<file path="src/rtl/exec_sequencer.sv">
// exec_sequencer
// Controls instruction issue for a small CPU.
// It has four modes: idle, single-step, free-running at RUN_DIV clk cycles
// per instruction, and halt.
// Ports:
//   clk, reset          system clock, synchronous active-high reset
//   step_pb, resume_pb  debounced pushbutton levels (rising edge = press)
//   run_sw              1 = free run
//   bp_en, bp_addr      breakpoint enable and PC to stop at
//   pc, instruction     current PC and instruction word
//   cpu_en              one-cycle pulse per retired instruction
//   state               0 IDLE, 1 STEP, 2 RUN, 3 HALT
//   halted              state == HALT
//   halt_cause          00 none, 01 breakpoint, 10 halt opcode
//   instr_count         saturating count of cpu_en pulses
module exec_sequencer #(
    parameter int         RUN_DIV     = 16,
    parameter logic [3:0] HALT_OPCODE = 4'hF
) (
    input  logic        clk,
    input  logic        reset,
    input  logic        step_pb,
    input  logic        resume_pb,
    input  logic        run_sw,
    input  logic        bp_en,
    input  logic [8:0]  bp_addr,
    input  logic [8:0]  pc,
    input  logic [15:0] instruction,
    output logic        cpu_en,
    output logic [1:0]  state,
    output logic        halted,
    output logic [1:0]  halt_cause,
    output logic [15:0] instr_count
);

    typedef enum logic [1:0] {
        IDLE = 2'd0,
        STEP = 2'd1,
        RUN  = 2'd2,
        HALT = 2'd3
    } state_t;

    localparam logic [15:0] DIV_LAST = 16'(RUN_DIV - 1);

    localparam logic [1:0] CAUSE_NONE = 2'b00;
    localparam logic [1:0] CAUSE_BP   = 2'b01;
    localparam logic [1:0] CAUSE_OP   = 2'b10;

    state_t      state_q, state_d;
    logic [15:0] div_cnt_q, div_cnt_d;
    logic [1:0]  cause_q, cause_d;
    logic        bp_skip_q, bp_skip_d;
    logic [15:0] count_q, count_d;
    logic        step_prev_q, resume_prev_q;

    logic step_edge, resume_edge;
    logic op_hit, bp_hit, hc, issue_pt;

    assign step_edge   = step_pb & ~step_prev_q;
    assign resume_edge = resume_pb & ~resume_prev_q;

    assign op_hit = (instruction[15:12] == HALT_OPCODE);
    assign bp_hit = bp_en && (pc == bp_addr) && !bp_skip_q;
    assign hc     = op_hit | bp_hit;

    // Issue point counts only while still in run mode; dropping run_sw wins.
    assign issue_pt = (state_q == RUN) && run_sw && (div_cnt_q == DIV_LAST);

    // Reset gates the pulse in the same cycle it is asserted.
    assign cpu_en = !reset && ((state_q == STEP) || (issue_pt && !hc));

    always_comb begin
        state_d   = state_q;
        div_cnt_d = div_cnt_q;
        cause_d   = cause_q;
        bp_skip_d = bp_skip_q;
        count_d   = count_q;

        case (state_q)
            IDLE: begin
                if (run_sw) begin
                    state_d   = RUN;
                    div_cnt_d = '0;
                end else if (step_edge) begin
                    if (hc) begin
                        state_d = HALT;
                        cause_d = op_hit ? CAUSE_OP : CAUSE_BP;
                    end else begin
                        state_d = STEP;
                    end
                end
            end
            STEP: state_d = IDLE;
            RUN: begin
                if (!run_sw) begin
                    state_d   = IDLE;
                    div_cnt_d = '0;
                end else if (div_cnt_q == DIV_LAST) begin
                    div_cnt_d = '0;
                    if (hc) begin
                        state_d = HALT;
                        cause_d = op_hit ? CAUSE_OP : CAUSE_BP;
                    end
                end else begin
                    div_cnt_d = div_cnt_q + 16'd1;
                end
            end
            HALT: begin
                // A halt opcode is terminal; only reset leaves.
                if (cause_q == CAUSE_BP && resume_edge) begin
                    state_d   = IDLE;
                    cause_d   = CAUSE_NONE;
                    bp_skip_d = 1'b1;
                end
            end
            default: state_d = IDLE;
        endcase

        // The skip covers exactly one retired instruction at the breakpoint PC.
        if (cpu_en) begin
            bp_skip_d = 1'b0;
            if (count_q != 16'hFFFF) count_d = count_q + 16'd1;
        end
    end

    always_ff @(posedge clk) begin
        if (reset) begin
            state_q       <= IDLE;
            div_cnt_q     <= '0;
            cause_q       <= CAUSE_NONE;
            bp_skip_q     <= 1'b0;
            count_q       <= '0;
            // Loading 1 means a button held through reset shows no edge.
            step_prev_q   <= 1'b1;
            resume_prev_q <= 1'b1;
        end else begin
            state_q       <= state_d;
            div_cnt_q     <= div_cnt_d;
            cause_q       <= cause_d;
            bp_skip_q     <= bp_skip_d;
            count_q       <= count_d;
            step_prev_q   <= step_pb;
            resume_prev_q <= resume_pb;
        end
    end

    assign state       = state_q;
    assign halted      = (state_q == HALT);
    assign halt_cause  = cause_q;
    assign instr_count = count_q;

endmodule

</file>
<file path="config.mk">
export PLATFORM = ihp-sg13g2
export DESIGN_NAME = exec_sequencer
export DESIGN_NICKNAME = d
export VERILOG_FILES = /design/src/rtl/exec_sequencer.sv
export SDC_FILE = /design/constraint.sdc
export NUM_CORES = 1
export LEC_CHECK = 0
export BUFFER_PORTS_ARGS = -buffer_cell sg13g2_buf_4
export CORE_ASPECT_RATIO = 1.4
export CORE_MARGIN = 17
export CORE_UTILIZATION = 50
export DETAILED_ROUTE_END_ITERATION = 12
export MAX_ROUTING_LAYER = Metal4
export PLACE_DENSITY_LB_ADDON = 0.15
export SYNTH_ARGS = -nofsm -noshare
export SYNTH_HDL_FRONTEND = slang
export SYNTH_SLANG_ARGS = --single-unit
</file>
<file path="constraint.sdc">
create_clock -name clk -period 3.5 [get_ports clk]
set_input_delay 0.525 -clock clk [delete_from_list [all_inputs] [get_ports clk]]
set_output_delay 0.525 -clock clk [all_outputs]
set_load 0.02 [all_outputs]
</file>
==> run summary, run 1 <==
The flow ran to the end, and the final reports show no timing, DRC or antenna violations. The critical path capture point type is a primary output. Initial core utilization: 0.518. In the routed design, unresolved DRC markers number 0. The level count of the clock H-tree is 3. Buffers inserted to repair hold after CTS numbered 0.

The first routing iteration left 153 violations. The timing endpoint of the critical path is cpu_en. The tools report the endpoint arrival time on the critical path as 1.60 ns. For the internal power summed over all cells, the log shows 0.724 mW. Counting the buffers created by CTS gives 9. Walking the worst path, the cells encountered are and4_1 > nand4_1 > nor3_2 > a21oi_2 > nor2_1 > buf_4. The worst register-to-register path begins at div_cnt_q[0]. The overall die height works out to 143 um. The part of the total power dissipated in combinational logic is 0.063, and the power per standard cell area is 159 nW/um^2. Once placement finished, the instance area stood at 5240 sq um. For this run, the post-layout net count is 414. After routing the design area is 5380 sq um. The final-report max-slew violation count was 0; the worst-case headroom to the max-slew limit was 0.853. The via count of the first global-routing pass is 2146.

The analysis attributes to net switching a power of 0.133 mW. The launching element type of the critical path is a flip-flop. Once the clock tree was built, the resizer swapped 0 gates to a different size. The initial antenna violation count was 0; the area overhead of the layout relative to synthesis was 27.0%. The accumulated negative setup slack was 0 ns.

The tightest min-delay check is of the flip-flop to flip-flop type. For the sequential cell fraction of total power, the log shows 0.704. The number of warnings issued by yosys came out at 1.

Before antenna repair, the detailed router went through 4 iterations. For this block, the routed nets add up to 8330 um of wire. After technology mapping, the gate count stands at 270.

The part of the Yosys area used for sequential elements is 0.451, and the global-route wire length before repair is 13300 um. The post-route clock period utilization came out at 0.607. In this run the post-CTS setup repair buffer count came out at 0. The max-fanout violation count was 0; the total number of vias was 2123. The number of synthesized register bits was 39. Of all nets on the critical path, the largest fanout is 7. The worst-case IR drop observed on VDD is 1440 uV.

The depth of the most critical reg-to-reg path was 7. The top-level port count came out at 62. The area fraction in compound gates after synthesis works out to 0.116. For the fraction of the core area covered by cells at the end of the flow, the log shows 0.657. The number of hold violations in the final report is 0, and the mux contribution to synthesized area is 0.0129. The count of nets left with antenna violations once routing finished came out at 0. The share of layout cells above drive strength 1 is 0.182.

In this run the static leakage power is 201 nW. The worst setup path is of the flip-flop to primary output kind. Once detailed placement completed, the half-perimeter wirelength came to 6720 um. After detailed routing, the number of vias per cell comes to 5.69. During placement, the flow inserted port buffers numbering 49. The switching portion of total power is 0.155. Overall power consumption after layout is estimated at 0.857 mW. The post-synth design cell area came out at 4230 sq um.

After synthesis, the largest family of logic cells by area is simple AND/OR/NAND/NOR gates. The tools report the number of max-cap violations as 0. The library cell contributing the largest single delay on the critical path was nand4_1. The number of fill cells in the layout is 427, and the count of distinct cell types in the synthesized netlist is 35. For the worst hold margin, the log shows 0.313 ns. The top flip-flop cell by instance count after synthesis is dfrbpq_1. Tracing the worst setup path back leads to its startpoint at div_cnt_q[0]. The capturing point of the worst reg2reg path was instr_count[11].

The clock passes through at most 2 buffers. TritonCTS built the clock tree. After clock tree synthesis, the clock-pin slew on the worst setup and hold paths is 0.05 ns.

The die span in x is 112 um. The number of well taps is 0, and the register-to-register setup slack is 1.78 ns. For the overall overflow remaining after global route, the log shows 0.

The share of the synthesized netlist area taken by xor and xnor gates is 0.0514, and the number of setup violations in the final report is 0. The number of antenna repair diodes was 0. The die covers 16000 sq um. The tools report the top achievable clock speed as 0.471 GHz. The fraction of power consumed by the clock network was 0.233. The largest incremental delay on the critical path was 0.33 ns. The run gives 28 as the row count. Subtracting the final worst setup slack from the clock period gives 2.12 ns. The floorplan step defined a core boundary enclosing 8180 sq um. The simple logic cell fraction of the synthesized area came out at 0.329. At the pin with the least slew margin, the transition time is 0.368 ns. Setup repair after global routing left no endpoint under its margin.

Dividing the detail-routed wire length by the instance count gives 22.3 um. For the clock latency at the later pin of the worst-skew pair, the log shows 0.23 ns. The maximum number of pins on one net before global-route repair was 9; the global placement routability congestion was 0.594.

Data on the critical path is required at its endpoint by 2.97 ns. For the global router's overall resource usage, the log shows 0.105. The tree is rooted in a buf_4. The number of sinks driven by the clock tree is 39, and the final clock skew is 0.00809 ns. The average instance in the mapped netlist occupies 15.7 sq um.
cell type report:
type / count / area (sq um) / area share
clock buffer: 9 / 131 / 0.0243
clock inverter: 1 / 5.44 / 0.00101
inverter: 17 / 92.5 / 0.0172
multi-input combinational: 207 / 2160 / 0.401
sequential: 39 / 1910 / 0.355
tie: 39 / 283 / 0.0526
timing repair buffer: 61 / 798 / 0.148
Yosys cell counts, types with 7 or more instances:
| master | instances | area (sq um) |
|---|---|---|
| dfrbpq_1 | 39 | 1910 |
| nor2_1 | 32 | 232 |
| nand2_1 | 19 | 138 |
| inv_1 | 17 | 92.5 |
| a21oi_1 | 16 | 145 |
| nand4_1 | 16 | 174 |
| o21ai_1 | 13 | 118 |
| xor2_1 | 13 | 189 |
| nand3_1 | 12 | 109 |
| nor3_1 | 10 | 90.7 |
| and4_1 | 9 | 131 |
| a221oi_1 | 7 | 102 |
| and2_1 | 7 | 63.5 |
power by group through the flow:
stage	logic, mW	registers (mW)	clock network [mW]
after floorplan	0.0245	0.612	0
after global placement	0.0519	0.611	0
after detailed placement	0.0536	0.611	0
after CTS	0.0537	0.603	0.205
after global routing	0.0597	0.603	0.222
final	0.0540	0.604	0.199
routing by layer:
layer   global-route usage  wire length [um]  share of wire
Metal5                   -                 0              0
Metal4                   0               199          0.024
Metal3              0.0885              2760           0.33
Metal2               0.231              5370           0.64
through the flow:
stage,worst slack (ns),std cells
after global placement,1.49,363
final,1.38,373
after detailed placement,1.43,363
after global routing,1.20,373
after CTS,1.36,373
after floorplan,1.77,308
critical path: cells and delay by family (launching register included):
kind            cells  cell delay [ns]
simple gates        4             0.85
flops               1             0.25
compound gates      1             0.16
buf+inv             1             0.12
cells by family (layout without fill, tap and decap cells):
group / count (synthesis) / in the layout
buffers and inverters: 23 / 88
other: 1 / 39
DFF: 39 / 39
muxes: 3 / 3
and+or+nand+nor: 143 / 143
AOI/OAI and AO/OA: 46 / 46
xor gates and xnor gates: 15 / 15
state kept, by name, summed over array words and instances, names as in the netlist:
register,count
instr_count,16
state,2
step_prev_q,1
bp_skip_q,1
halt_cause,2
div_cnt_q,16
resume_prev_q,1
cells in the final DEF, fill, tap and decap left out, drive strengths merged, types with 8 or more instances in the layout:
cell type,n
tiehi,39
dfrbpq,39
nand2,20
nand3,12
xor2,13
nor2,32
inv,18
and4,9
nand4,16
o21ai,13
nor3,12
a21oi,17
nor4,8
buf,70
worst min path at each step:
stage                          from   endpoint  slack, ns  depth (start not counted)
after floorplan           bp_skip_q  bp_skip_q       0.29                          2
after global placement    bp_skip_q  bp_skip_q       0.30                          2
after detailed placement  bp_skip_q  bp_skip_q       0.30                          2
after CTS                 bp_skip_q  bp_skip_q       0.31                          2
after global routing      bp_skip_q  bp_skip_q       0.35                          2
final                     bp_skip_q  bp_skip_q       0.31                          2
No activity file was read; power rests on OpenSTA's default activity.
==> inputs of run 2 (changes only) <==
==> constraint.sdc (replaced) <==
create_clock -name clk -period 2 [get_ports clk]
set_input_delay 0.3 -clock clk [delete_from_list [all_inputs] [get_ports clk]]
set_output_delay 0.3 -clock clk [all_outputs]
set_load 0.02 [all_outputs]
==> run 2 against run 1 <==
  * Final area grew 0.40%
  * Final cell count grew 0.54%
  * Sequential power grew 75%
  * Clock power grew 71%
  * Via count grew 5.0%
  * Utilization grew 0.27 points
  * Clock skew shrank 0.0036 ns
  * Routed wire length grew 2.2%
  * First-iteration DRC count grew 12%
  * Highest routed layer unchanged
==> run summary, run 2 (synthesized netlist as in run 1, its figures left out) <==
The run finished with clean final reports. The number of port buffers is 49. Subtracting the final worst setup slack from the clock period gives 1.73 ns. The fraction of the core area covered by cells at the end of the flow came out at 0.660.

The run gives 0 as the number of max-cap violations. Clock tree synthesis inserted a total of 9 buffers. For this run, design rule violations remaining after detail routing come to 0. The filler cells instantiated in the layout total 441.

The launching element type of the critical path was a flip-flop. The initial antenna violation count is 0, and the top-level port count is 62. In this run the cell area measured after placement is 5240 sq um. TritonCTS built the clock tree.

The number of antenna repair diodes was 0. After legalization and detailed placement, the total HPWL measured 6860 um. For the register-to-register setup slack, the log shows 0.34 ns.

Across the placement rows, the number of tap cells is 0. Data on the critical path arrives at its endpoint at 1.43 ns. For this block, the initial DRC count from the detailed router was 171. The die span in x is 112 um.

The initial core utilization came out at 0.518. For the worst vdd rail ir drop, the log shows 9080 uV. From synthesis to final layout, the design area changed by 27.5%.

In this run the most critical hold path is launched from reset. Power comes to 1.49 mW. The number of hold violations in the final report is 0, and the routed length per placed instance is 22.7 um.

The run gives 1.70 ns as the data required time of the worst path. The startpoint-to-endpoint class of the critical path was flip-flop to primary output. In this run, post-CTS hold repair placed 0 buffers. CTS saw 39 sinks. Entering global routing, the biggest net connects 9 pins.

Setup repair after global routing left no endpoint under its margin. The number of search-and-repair iterations in the first detailed-routing pass is 4. The worst hold path terminates at instr_count[5].

Clock-pin slew was measured on the worst setup and hold paths at 0.04 ns. The worst-path maximum fanout works out to 6. The logs give 0 for the max-fanout violation count and 16000 sq um for the area of the die.

Based on the critical path, the design can be clocked at up to 0.578 GHz. The power per standard cell area works out to 276 nW/um^2. In the layout the commonest cells are buf_4 (59), dfrbpq_1 (39), tiehi (39).

For this block, the via count after detailed routing is 2229. Summed over all layers, the routed wires come to 8520 um. Clock latency on the worst-skew pair, taken at its later pin, is 0.23 ns. Routability-driven placement finished with a final weighted congestion of 0.597. The accumulated negative setup slack came out at 0 ns. The core region is 8180 sq um. Setup slack of the critical path after layout: 0.271 ns. The run gives 0 as the final-report max-slew violation count.

Via count of the first global-routing pass: 2026. The cell area after layout was 5400 sq um; the share of layout cells above drive strength 1 was 0.184. The first global-routing pass estimated 13200 um of wire. In this run the core area contains 28 standard-cell rows.

For the pin with the worst max-slew slack, the measured transition is 0.412 ns. Counting along the longest clock path gives a buffer depth of 2. For the final database, setup skew stands at 0.00451 ns.

Pre-CTS worst setup slack: 0.337 ns. The overall die height is 143 um. Beginning of the critical path: div_cnt_q[1].

Hold path depth: 2. The library cell used most frequently in the layout, excluding fill and tap cells, is buf_4. The worst setup path is captured at a primary output.

In this run the number of H-tree levels came out at 3. Summed over all cells, the static leakage comes to 197 nW. For the number of setup violations in the final report, the log shows 0.

The post-route clock period utilization works out to 0.864. The launch instance of the worst register-to-register path was div_cnt_q[1]. The endpoint identified for the worst register-to-register timing path is instr_count[11]. The global router's overall resource usage came out at 0.107. Global routing finished with a remaining overflow of 0. The worst-case headroom to the max-slew limit is 0.836, and the depth of the most critical reg-to-reg path is 9.

The final net count was 416; the number of routed nets with antenna violations was 0. After detailed routing, the number of vias per cell comes to 5.94. Worst hold path class: input port to flip-flop.

The clock tree root driver cell was buf_4.
run 2: critical path, cell delays in order, from the launching register on:
cell      delay, ns
dfrbpq_1       0.24
and4_1         0.21
nand4_1        0.13
buf_4          0.12
nor3_2         0.15
a21oi_2        0.14
nor2_1         0.08
buf_4          0.12
run 2: timing repair:
action | 4_1_cts | 5_1_grt
endpoints found under the setup margin | 0 | 1
setup buffers | 0 | 2
resized for setup | 0 | 0
run 2: worst max path at each step:
stage                       to  slack, ns  cells after the start
2_1_floorplan           cpu_en       0.60                      5
3_3_place_gp   instr_count[11]       0.36                      7
3_5_place_dp   instr_count[11]       0.34                      7
4_1_cts                 cpu_en       0.15                      6
5_1_grt                 cpu_en       0.15                      7
6_report                cpu_en       0.27                      7
run 2: final cells by class:
cell class                 count  area (sq um)  share of cell area
clock buffer                   9           131              0.0242
clock inverter                 1          5.44             0.00101
inverter                      17          92.5              0.0171
multi-input combinational    207          2160               0.400
sequential                    39          1910               0.354
tie                           39           283              0.0524
timing repair buffer          63           820               0.152
run 2: where the power goes:
group          total [mW]  internal (mW)  switching, mW
clock network       0.340          0.166          0.174
logic              0.0940         0.0453         0.0487
registers            1.06           1.06        0.00201
total                1.49           1.27          0.225
run 2: metrics by stage:
stage / instances / hold slack, ns
global route: 375 / 0.211
floorplan: 308 / 0.285
CTS: 373 / 0.221
global placement: 363 / 0.305
finish: 375 / 0.227
detailed placement: 363 / 0.314
run 2: routing by layer:
layer,GRT usage,up-vias,wire length (um),share of wire
Metal1,-,1178,-,-
Metal2,0.236,977,5320,0.62
Metal3,0.0901,74,2880,0.34
Metal4,0,0,323,0.038
Metal5,-,-,0,0
